===== src/rtl/unidade_controle_multiciclo.sv =====
// unidade_controle_multiciclo: multi-cycle fetch/decode/execute control unit with embedded ALU
// Ports: clk, rst (async, active-low); instr in from instruction memory, pc out to it;
// register bank: addR1/addR2 read addresses, dadoR1/dadoR2 registered read data,
// wrEn/addWr/dadoWr write port; zero flag of last ALU op; halted once HLT decoded.
module unidade_controle_multiciclo #(
  parameter int PC_WIDTH   = 8,
  parameter int DATA_WIDTH = 8
) (
  input  logic                  clk,
  input  logic                  rst,
  input  logic [15:0]           instr,
  output logic [PC_WIDTH-1:0]   pc,
  output logic                  wrEn,
  output logic [2:0]            addR1,
  output logic [2:0]            addR2,
  output logic [2:0]            addWr,
  output logic [DATA_WIDTH-1:0] dadoWr,
  input  logic [DATA_WIDTH-1:0] dadoR1,
  input  logic [DATA_WIDTH-1:0] dadoR2,
  output logic                  zero,
  output logic                  halted
);
  typedef enum logic [2:0] {FETCH, DECODE, READ, EXEC, WRITE, HALT} state_t;
  state_t state, next;
  logic [15:0] ir;
  logic [3:0] op;
  logic is_alu, writes;
  logic [DATA_WIDTH-1:0] alu, r1;
  assign op = ir[15:12];
  assign is_alu = op inside {[4'd1:4'd5]};
  assign writes = is_alu || op == 4'd6 || op == 4'd7;
  // Read addresses come straight from ir: valid from READ on and held until the next DECODE.
  assign addR1 = op == 4'd9 ? ir[11:9] : ir[8:6];
  assign addR2 = ir[5:3];
  assign halted = state == HALT;
  always_ff @(posedge clk or negedge rst)
    if (!rst) state <= FETCH;
    else state <= next;
  always_comb begin
    next = state;
    case (state)
      FETCH:   next = DECODE;
      DECODE:  next = instr[15:12] == 4'hF ? HALT : READ;
      READ:    next = EXEC;
      EXEC:    next = WRITE;
      WRITE:   next = FETCH;
      default: next = HALT;
    endcase
  end
  always_comb begin
    alu = op == 4'd1 ? dadoR1 + dadoR2 :
          op == 4'd2 ? dadoR1 - dadoR2 :
          op == 4'd3 ? dadoR1 & dadoR2 :
          op == 4'd4 ? dadoR1 | dadoR2 :
          op == 4'd5 ? dadoR1 ^ dadoR2 :
          op == 4'd6 ? DATA_WIDTH'(ir[7:0]) : dadoR1;
  end
  always_ff @(posedge clk or negedge rst)
    if (!rst) begin
      pc     <= '0;
      ir     <= '0;
      wrEn   <= 1'b0;
      addWr  <= '0;
      dadoWr <= '0;
      zero   <= 1'b0;
      r1     <= '0;
    end else begin
      if (state == DECODE) ir <= instr;
      // Write port is loaded at the end of EXEC so wrEn is high for exactly the WRITE cycle.
      if (state == EXEC) begin
        r1 <= dadoR1;
        if (is_alu) zero <= alu == '0;
        if (writes) begin
          wrEn   <= 1'b1;
          addWr  <= ir[11:9];
          dadoWr <= alu;
        end
      end
      if (state == WRITE) begin
        wrEn <= 1'b0;
        pc   <= (op == 4'd8 || (op == 4'd9 && r1 == '0)) ? PC_WIDTH'(ir[7:0]) : pc + PC_WIDTH'(1);
      end
    end
endmodule


===== config.mk =====
export PLATFORM = asap7
export DESIGN_NAME = unidade_controle_multiciclo
export DESIGN_NICKNAME = d
export VERILOG_FILES = /design/src/rtl/unidade_controle_multiciclo.sv
export SDC_FILE = /design/constraint.sdc
export NUM_CORES = 1
export LEC_CHECK = 0
export BUFFER_PORTS_ARGS = -buffer_cell BUFx2_ASAP7_75t_R
export CAP_MARGIN = 0
export CORE_AREA = 1 1 9.7 12.1
export CORNER = TC
export DETAILED_ROUTE_END_ITERATION = 6
export DIE_AREA = 0 0 10.7 13.1
export GPL_TIMING_DRIVEN = 0
export PLACE_DENSITY = 0.82
export SETUP_SLACK_MARGIN = 15.0
export SYNTH_ARGS = -nofsm -noshare
export SYNTH_HDL_FRONTEND = slang
export SYNTH_SLANG_ARGS = --single-unit

===== constraint.sdc =====
# times in ps, capacitances in fF
create_clock -name clk -period 833 [get_ports clk]
set_input_delay 41.65 -clock clk [delete_from_list [all_inputs] [get_ports clk]]
set_output_delay 41.65 -clock clk [all_outputs]
set_load 1 [all_outputs]

==> After elaboration in Yosys (flattened, before gate mapping) <==
Index checks and enable logic that the tools add are counted.
{ "totals": {"regBits": 48, "inputBits": 34, "out_inout_bits": 28, "elab_cells": 57} }
{ "op_classes": {"n_addsub": 3, "magnitude_cmp": 2, "eq_ne": 15, "n_mux": 13, "bitwise": 3, "reduce_logical": 13} }
{ "ops": {"columns": ["operator", "count"], "rows": [
  ["two-way mux 8 bit", 7],
  ["== test 4 x 3 -> 1 bit, second input constant", 4],
  ["logical NOT 8 bit", 2],
  ["one-hot mux 3 bit (5 select lines)", 1],
  ["== test 4 bit, second input constant", 3],
  ["adder 8 x 1 -> 8 bit, second input constant", 1],
  ["adder 8 bit", 1],
  ["bitwise AND 8 bit", 1],
  ["== test 4 x 2 -> 1 bit, second input constant", 2],
  ["OR 8 bit", 1],
  ["subtractor 8 bit", 1],
  ["bitwise XOR 8 bit", 1],
  ["== test 3 x 2 -> 1 bit, second input constant", 2],
  ["== test 3 bit, second input constant", 2],
  ["two-way mux 3 bit", 2],
  ["AND reduction 2 bit", 3],
  ["== test 4 x 1 -> 1 bit, second input constant", 1],
  [">= comparator 4 x 1 -> 1 bit, second input constant", 1],
  ["<= comparator 4 x 3 -> 1 bit, second input constant", 1],
  ["nonzero test 2 bit", 2],
  ["== test 3 x 1 -> 1 bit, second input constant", 1],
  ["logical NOT 3 bit", 1],
  ["logical OR 1 bit", 3],
  ["two-way mux 1 bit", 3],
  ["logical AND 1 bit", 2]
]} }

==> Depth between registers and ports, before layout <==
Gate-level depths: netlist of the first run.
{ "logic_depth": {"word_depth": 8, "mapped_depth": 11, "mapped_depth_nobuf": 10} }

==> Worst setup path after synthesis of the first run <==
OpenSTA, ideal clock, no wires.
{ "synth_path": {"path_kind": "input to register", "start": "input dadoR1[0]", "end": "register zero", "setup_time_ps": 20.8, "arrival_ps": 329.3, "required_time_ps": 812.2, "slack_ps": 482.9, "stages": 11, "path_buffers": 1, "path_cell_list": "BUFx2 -> INVx1 -> AND2x2 -> FAx1 -> MAJx2 -> OA211x2 -> OR3x1 -> OR2x2 -> AO32x1 -> AOI211x1 -> AO32x2"} }
{ "synth_between": {"elab_chain_cells": 7, "word_cells_on_any_way": 12, "cone_classes": "2 x add/sub; 6 x mux; 3 x bitwise; 1 x reduce/logical"} }
{ "synth_rtl": {"columns": ["element", "line_no", "source"], "rows": [
  ["from (decl)", "18", "input logic [DATA_WIDTH-1:0] dadoR1,"],
  ["branches (longest 5 deep; another with subtractor 8 bit)", null, null],
  ["two-way mux 8 bit *", "51", "alu = op == 4'd1 ? dadoR1 + dadoR2 :"],
  ["logical NOT 8 bit *", "72", "if (is_alu) zero <= alu == '0;"],
  ["to (signal assigned)", "65", "zero <= 1'b0;"],
  ["to (signal assigned)", "72", null],
  ["to (decl)", "20", "output logic zero,"]
]} }
Every way passes the cells marked *.
A chain may end at the register's enable or synchronous reset.

==> Worst setup path after layout of the first run <==
{ "layout_path": {"start": "register state[0]", "end": "register zero"} }
{ "layout_between": {"elab_chain_cells": 2} }
{ "layout_rtl": {"columns": ["element", "line_no", "source"], "rows": [
  ["from (decl)", "24", "state_t state, next;"],
  ["from (signal assigned)", "38", "else state <= next;"],
  ["== test 3 x 2 -> 1 bit", "70", "if (state == EXEC) begin"],
  ["AND reduction 2 bit (no line)", null, null]
]} }
Every way passes these cells.

==> results.sh, run 1 <==
export IMPL_status="finished, final reports clean"
export IMPL_io_buffer_count=56
export IMPL_grt_pass1_wl_um=1830
export IMPL_peakVddDrop_v=0.00228
export IMPL_clock_skew_ps=3.80
export IMPL_setup_violations=0
export IMPL_slew_violations=0
export IMPL_leakagePower_nw=43.9
export IMPL_p_int_mw=0.264
export IMPL_fin_cells=639
export IMPL_cts_hold_buf=0
export IMPL_worst_slew_pin_slew_ps=222
export IMPL_ys_seq_area_frac=0.330
export IMPL_ys_flop_type="DFFASRHQNx1"
export IMPL_worstSetupStartpoint="state[0]"
export IMPL_synth_top_area_frac=0.330
export IMPL_timing_hold_violations_final=0
export IMPL_period_needed_ps=359
export IMPL_firstDrtPassIters=4
export IMPL_crit_path_start_kind="flop"
export IMPL_synth_xor_area_frac=0.0381
export IMPL_p_sw_frac=0.412
export IMPL_synth_seq_cells=48
export IMPL_via_per_inst=6.97
export IMPL_die_height_um=13.1
export IMPL_vias=4456
export IMPL_n_antenna_cell=0
export IMPL_syn_area_per_cell_um2=0.126
export IMPL_gp_congestion=0.610
export IMPL_drcViolationCount=0
export IMPL_synth_compound_area_frac=0.291
export IMPL_rows=40
export IMPL_tns_ps=0
export IMPL_clockPowerShare=0.084
export IMPL_min_from="instr[11]"
export IMPL_tritoncts="done"
export IMPL_path_class="flop to flop"
export IMPL_die_w_um=10.7
export IMPL_area_growth_pct=18.3
export IMPL_grt_pass1_vias=4009
export IMPL_slew_headroom=0.308
export IMPL_rsz0062_at_grt="false"
export IMPL_drt_total_wl_um=1180
export IMPL_clk_path_buf_depth=2
export IMPL_overflow=0
export IMPL_drive_above_1_share=0.363
export IMPL_finalInstanceArea_um2=65.2
export IMPL_cp_required_ps=874
export IMPL_clockRootBuffer="BUFx4"
export IMPL_synth_cells=438
export IMPL_clock_sinks=48
export IMPL_path_clk_slew_ps=26
export IMPL_nets=595
export IMPL_synth_fa_ha_area_frac=0.0265
export IMPL_total_power_mw=0.449
export IMPL_grt_max_degree=49
export IMPL_whs_ps=2.89
export IMPL_post_place_ws_ps=453
export IMPL_fmax_mhz=2790
export IMPL_insertion_delay_ps=58
export IMPL_numCtsBuffers=5
export IMPL_pin_count=62
export IMPL_drt_iter0_markers=119
export IMPL_synth_area_leaders="DFFASRHQNx1 (33%), AO21x1 (8.6%), NOR2x1 (6.0%)"
export IMPL_hp_class="primary input to flop"
export IMPL_ctsResizeCount=0
export IMPL_final_util=0.698
export IMPL_dpl_cell_count=621
export IMPL_post_dp_cell_area_um2=63.6
export IMPL_switching_power_mw=0.185
export IMPL_endpoint_kind="flop"
export IMPL_ys_warn_count=1
export IMPL_power_frac_comb=0.595
export IMPL_core_area_um2=93.3
export IMPL_grt_usage=0.102
export IMPL_synthSimpleGateAreaFrac=0.224
export IMPL_ant_nets=0
export IMPL_initial_core_util=0.591
export IMPL_power_density_nw_per_um2=6890
export IMPL_h_tree_depth=2
export IMPL_r2r_slack_ps=474
export IMPL_drv_cap=0
export IMPL_synth_top_area_cell="DFFASRHQNx1"
export IMPL_synth_area_um2=55.1
export IMPL_ys_types=40
export IMPL_finalCritPeriodShare=0.431
export IMPL_r2r_start="state[0]"
export IMPL_synth_comb_area_leader="compound AO/OA/AOI/OAI gates"
export IMPL_cts_setup_buffers=0
export IMPL_hpwl_um=917
export IMPL_p_seq_frac=0.321
export IMPL_synthArstFlopShare=1.00
export IMPL_final_setup_worst_slack_ps=474
export IMPL_worst_endpoint_arrival_ps=400
export IMPL_path_max_fanout=9
export IMPL_wl_per_cell_um=1.84
export IMPL_die_area_um2=140
[final timing paths]
path	cells after the start	endpoint
setup / recovery	8	zero
hold / removal	2	ir[11]
setup reg to reg	8	zero
hold reg to reg	1	dadoWr[6]
max in group asynchronous	1	r1[2]
min in group asynchronous	1	ir[6]
[final cells by class]
class	instances	area [µm²]
plain buffers	30	2.45
clock buffers	7	0.787
fillers	504	28.1
inverters	55	2.46
multi-input cells	304	32.0
flip-flops and latches	48	18.2
well taps	80	2.33
tie cells	48	2.10
repair buffers	67	4.88
[sequential cells by signal, indices dropped and copies added (netlist names)]
register	count
addWr	3
dadoWr	8
ir	16
pc	8
r1	8
state	3
wrEn	1
zero	1
[cells by family (layout without fill, tap and decap cells)]
family | Yosys count | count (layout)
buffers and inverters | 85 | 159
xor gates and xnor gates | 13 | 13
and+or+nand+nor | 138 | 138
adders and majority gates | 10 | 10
AOI/OAI and AO/OA | 143 | 143
other | 1 | 48
DFF | 48 | 48
[cell usage after synthesis (3+ instances only)]
cell,n
AND2x2,21
AND3x1,11
AND4x1,6
AND5x1,3
AO21x1,54
AO221x1,7
AO22x1,8
AO32x1,4
AOI21x1,9
AOI221x1,3
BUFx2,24
BUFx3,3
BUFx6f,3
DFFASRHQNx1,48
INVx1,51
INVx2,4
MAJx2,8
NAND2x1,28
NOR2x1,38
OA211x2,10
OA21x2,29
OA222x2,3
OAI21x1,5
OR2x2,6
OR3x1,22
XNOR2x2,9
XOR2x2,3
[layer usage]
layer | vias up | wire, µm | GRT usage
M7 | - | 0 | 0
M6 | 0 | 0 | 0
M5 | 0 | 41 | 0.0310
M4 | 47 | 110 | 0.0279
M3 | 315 | 646 | 0.227
M2 | 2399 | 377 | 0.209
M1 | 1695 | - | -
[layout by cell type (no fill, tap or decap), types with 4 or more instances in the layout]
master / instances
BUFx2: 92
AO21x1: 54
INVx1: 51
DFFASRHQNx1: 48
TIEHIx1: 48
NOR2x1: 38
OA21x2: 29
NAND2x1: 28
OR3x1: 22
AND2x2: 21
AND3x1: 11
OA211x2: 10
AOI21x1: 9
XNOR2x2: 9
AO22x1: 8
MAJx2: 8
AO221x1: 7
AND4x1: 6
OR2x2: 6
OAI21x1: 5
BUFx4: 5
INVx2: 4
AO32x1: 4
[power by group through the flow]
stage                     Sequential (mW)  Combinational [mW]  Clock [mW]
after floorplan                     0.142               0.216           0
after global placement              0.145               0.262           0
after detailed placement            0.146               0.265           0
after CTS                           0.144               0.266      0.0381
after global routing                0.146               0.279      0.0399
final                               0.144               0.267      0.0375
[worst max-delay path, cell delays in order, from the launching register on]
cell and delay [ps]:
DFFASRHQNx1 82, INVx1 33, AND3x1 45, OA211x2 34
BUFx2 35, OA21x2 30, AND3x1 25, AND4x1 30
AO32x2 28
Note: power is estimated with default switching activity, not from simulation.
==> run 2: changes to the inputs <==
Settings changed: ABC_AREA set to 1, CORE_AREA 1 1 9.7 12.1 to 1 1 9.9 12.3, DIE_AREA 0 0 10.7 13.1 to 0 0 10.9 13.3, PLACE_DENSITY 0.82 to 0.81.
Clock period 833 ps to 370 ps, I/O delays scaled along.
==> run 2 against run 1 <==
First-iteration DRC count down 24%. Die area up 3.4%. Clock power up 120%. Non-clock buffer count up 19.
==> results.sh, run 2 <==
export IMPL_multi_input_area_um2=33.8
export IMPL_wl_per_cell_um=1.74
export IMPL_pin_count=62
export IMPL_h_tree_depth=2
export IMPL_synth_top_area_cell="DFFASRHQNx1"
export IMPL_ant_nets=0
export IMPL_layout_commonest_cell="BUFx2"
export IMPL_hpwl_um=966
export IMPL_area_growth_pct=21.9
export IMPL_synth_top_area_frac=0.319
export IMPL_initial_core_util=0.581
export IMPL_insertion_delay_ps=61
export IMPL_worst_endpoint_arrival_ps=376
export IMPL_power_density_nw_per_um2=15300
export IMPL_clock_skew_ps=4.43
export IMPL_synthArstFlopShare=1.00
export IMPL_endpoint_kind="flop"
export IMPL_grt_usage=0.105
export IMPL_path_class="flop to flop"
export IMPL_regMostFlops="ir"
export IMPL_grt_max_degree=49
export IMPL_grt_pass1_vias=4474
export IMPL_die_height_um=13.3
export IMPL_power_frac_comb=0.619
export IMPL_drcViolationCount=0
export IMPL_gp_congestion=0.615
export IMPL_final_cell_mix="BUFx2 (108), AO21x1 (72), NOR2x1 (67)"
export IMPL_yosysMostFrequentCell="AO21x1"
export IMPL_finalInstanceArea_um2=69.4
export IMPL_p_int_mw=0.578
export IMPL_ys_flop_type="DFFASRHQNx1"
export IMPL_post_dp_cell_area_um2=65.5
export IMPL_dpl_cell_count=654
export IMPL_ys_top_cells_by_count="AO21x1 (72), NOR2x1 (67), INVx1 (66), DFFASRHQNx1 (48), NAND2x1 (31)"
export IMPL_die_area_um2=145
export IMPL_nets=658
export IMPL_synth_seq_cells=48
export IMPL_numCtsBuffers=5
export IMPL_worst_slew_pin_slew_ps=219
export IMPL_vias=4526
export IMPL_drive_above_1_share=0.329
export IMPL_leakagePower_nw=48.1
export IMPL_firstDrtPassIters=3
export IMPL_clk_path_buf_depth=2
export IMPL_rsz0062_at_grt="false"
export IMPL_via_per_inst=6.42
export IMPL_ys_warn_count=1
export IMPL_slew_headroom=0.315
export IMPL_io_buffer_count=56
export IMPL_status="finished, final reports clean"
export IMPL_hp_class="primary input to flop"
export IMPL_peakVddDrop_v=0.00588
export IMPL_crit_path_start_kind="flop"
export IMPL_ys_types=35
export IMPL_overflow=0
export IMPL_path_clk_slew_ps=27
export IMPL_finalCritPeriodShare=0.907
export IMPL_rows=41
export IMPL_synth_area_um2=57.0
export IMPL_p_sw_frac=0.457
export IMPL_path_max_fanout=8
export IMPL_slew_violations=0
export IMPL_n_antenna_cell=0
export IMPL_grt_pass1_wl_um=1990
export IMPL_ys_seq_area_frac=0.319
export IMPL_drt_total_wl_um=1230
export IMPL_clock_sinks=48
export IMPL_drv_cap=0
export IMPL_cp_required_ps=410
export IMPL_clockPowerShare=0.078
export IMPL_clockRootBuffer="BUFx4"
export IMPL_fmax_mhz=2980
export IMPL_die_w_um=10.9
export IMPL_core_area_um2=98.0
export IMPL_final_util=0.708
export IMPL_period_needed_ps=336
export IMPL_synth_area_leaders="DFFASRHQNx1 (32%), AO21x1 (11%), NOR2x1 (10%)"
export IMPL_fill_cells=522
export IMPL_switching_power_mw=0.487
export IMPL_timing_hold_violations_final=0
export IMPL_p_seq_frac=0.304
export IMPL_largest_register_ffs=16
export IMPL_ctsResizeCount=0
export IMPL_synth_cells=469
export IMPL_fin_cells=705
export IMPL_tritoncts="done"
export IMPL_syn_area_per_cell_um2=0.121
export IMPL_ff_latch_area_um2=18.2
export IMPL_tns_ps=0
export IMPL_setup_violations=0
export IMPL_drt_iter0_markers=90
==> run 2: final cells by class <==
type	count	area share
tap	82	0.0344
multi-input combinational	329	0.487
tie	48	0.0302
timing repair buffer	99	0.104
buffer	17	0.0225
inverter	74	0.0485
clock inverter	3	0.00399
clock buffer	5	0.00735
sequential	48	0.262
==> run 2: cells by family after synthesis <==
family,after synthesis,synth area share
fa+ha+maj,5,0.0141
compound gates,154,0.279
xor+xnor,13,0.0366
simple gates,157,0.263
other cells,1,0.000768
flops,48,0.319
buf+inv,91,0.0865
==> run 2: repair_timing <==
| action | CTS | global route |
|---|---|---|
| hold buffers | 43 | 0 |
| setup buffers | 0 | 0 |
| endpoints found under the hold margin | 44 | 0 |
==> run 2: worst paths after layout <==
path,cells after the start,start,to,slack [ps]
setup / recovery,9,ir[13],pc[2],34
hold / removal,3,dadoR1[0],r1[0],4
setup reg to reg,9,ir[13],pc[2],34
hold reg to reg,1,pc[5],pc[5],57
max in group asynchronous,2,rst,r1[1],308
min in group asynchronous,2,rst,addWr[0],6
==> run 2: critical path, cell delays in order (launching register included) <==
cell	delay, ps
DFFASRHQNx1	88
INVx3	23
OR4x1	50
INVx2	24
NAND3x1	25
AND2x4	33
INVx2	17
OA21x2	28
INVx1	11
AOI22x1	14
==> run 2: power groups by stage <==
| stage | combinational (mW) | sequential (mW) | clock, mW |
|---|---|---|---|
| floorplan | 0.535 | 0.318 | 0 |
| global placement | 0.640 | 0.325 | 0 |
| detailed placement | 0.647 | 0.328 | 0 |
| CTS | 0.657 | 0.322 | 0.0843 |
| global route | 0.690 | 0.327 | 0.0881 |
| finish | 0.659 | 0.323 | 0.0827 |
==> run 2: stage by stage <==
stage               power [mW]  hold WS [ps]  setup WS (ps)
global placement         0.965          43.1           37.0
floorplan                0.853         -2.66           62.3
detailed placement       0.975          43.5           34.3
global route              1.11          1.94           25.1
finish                    1.07          4.29           34.2
CTS                       1.06          2.17           35.1
==> run 2: per-layer routing <==
layer  wire (µm)  GRT usage
M7             0          0
M6             0          0
M5            66     0.0410
M4            86     0.0213
M3           695      0.248
M2           381      0.194
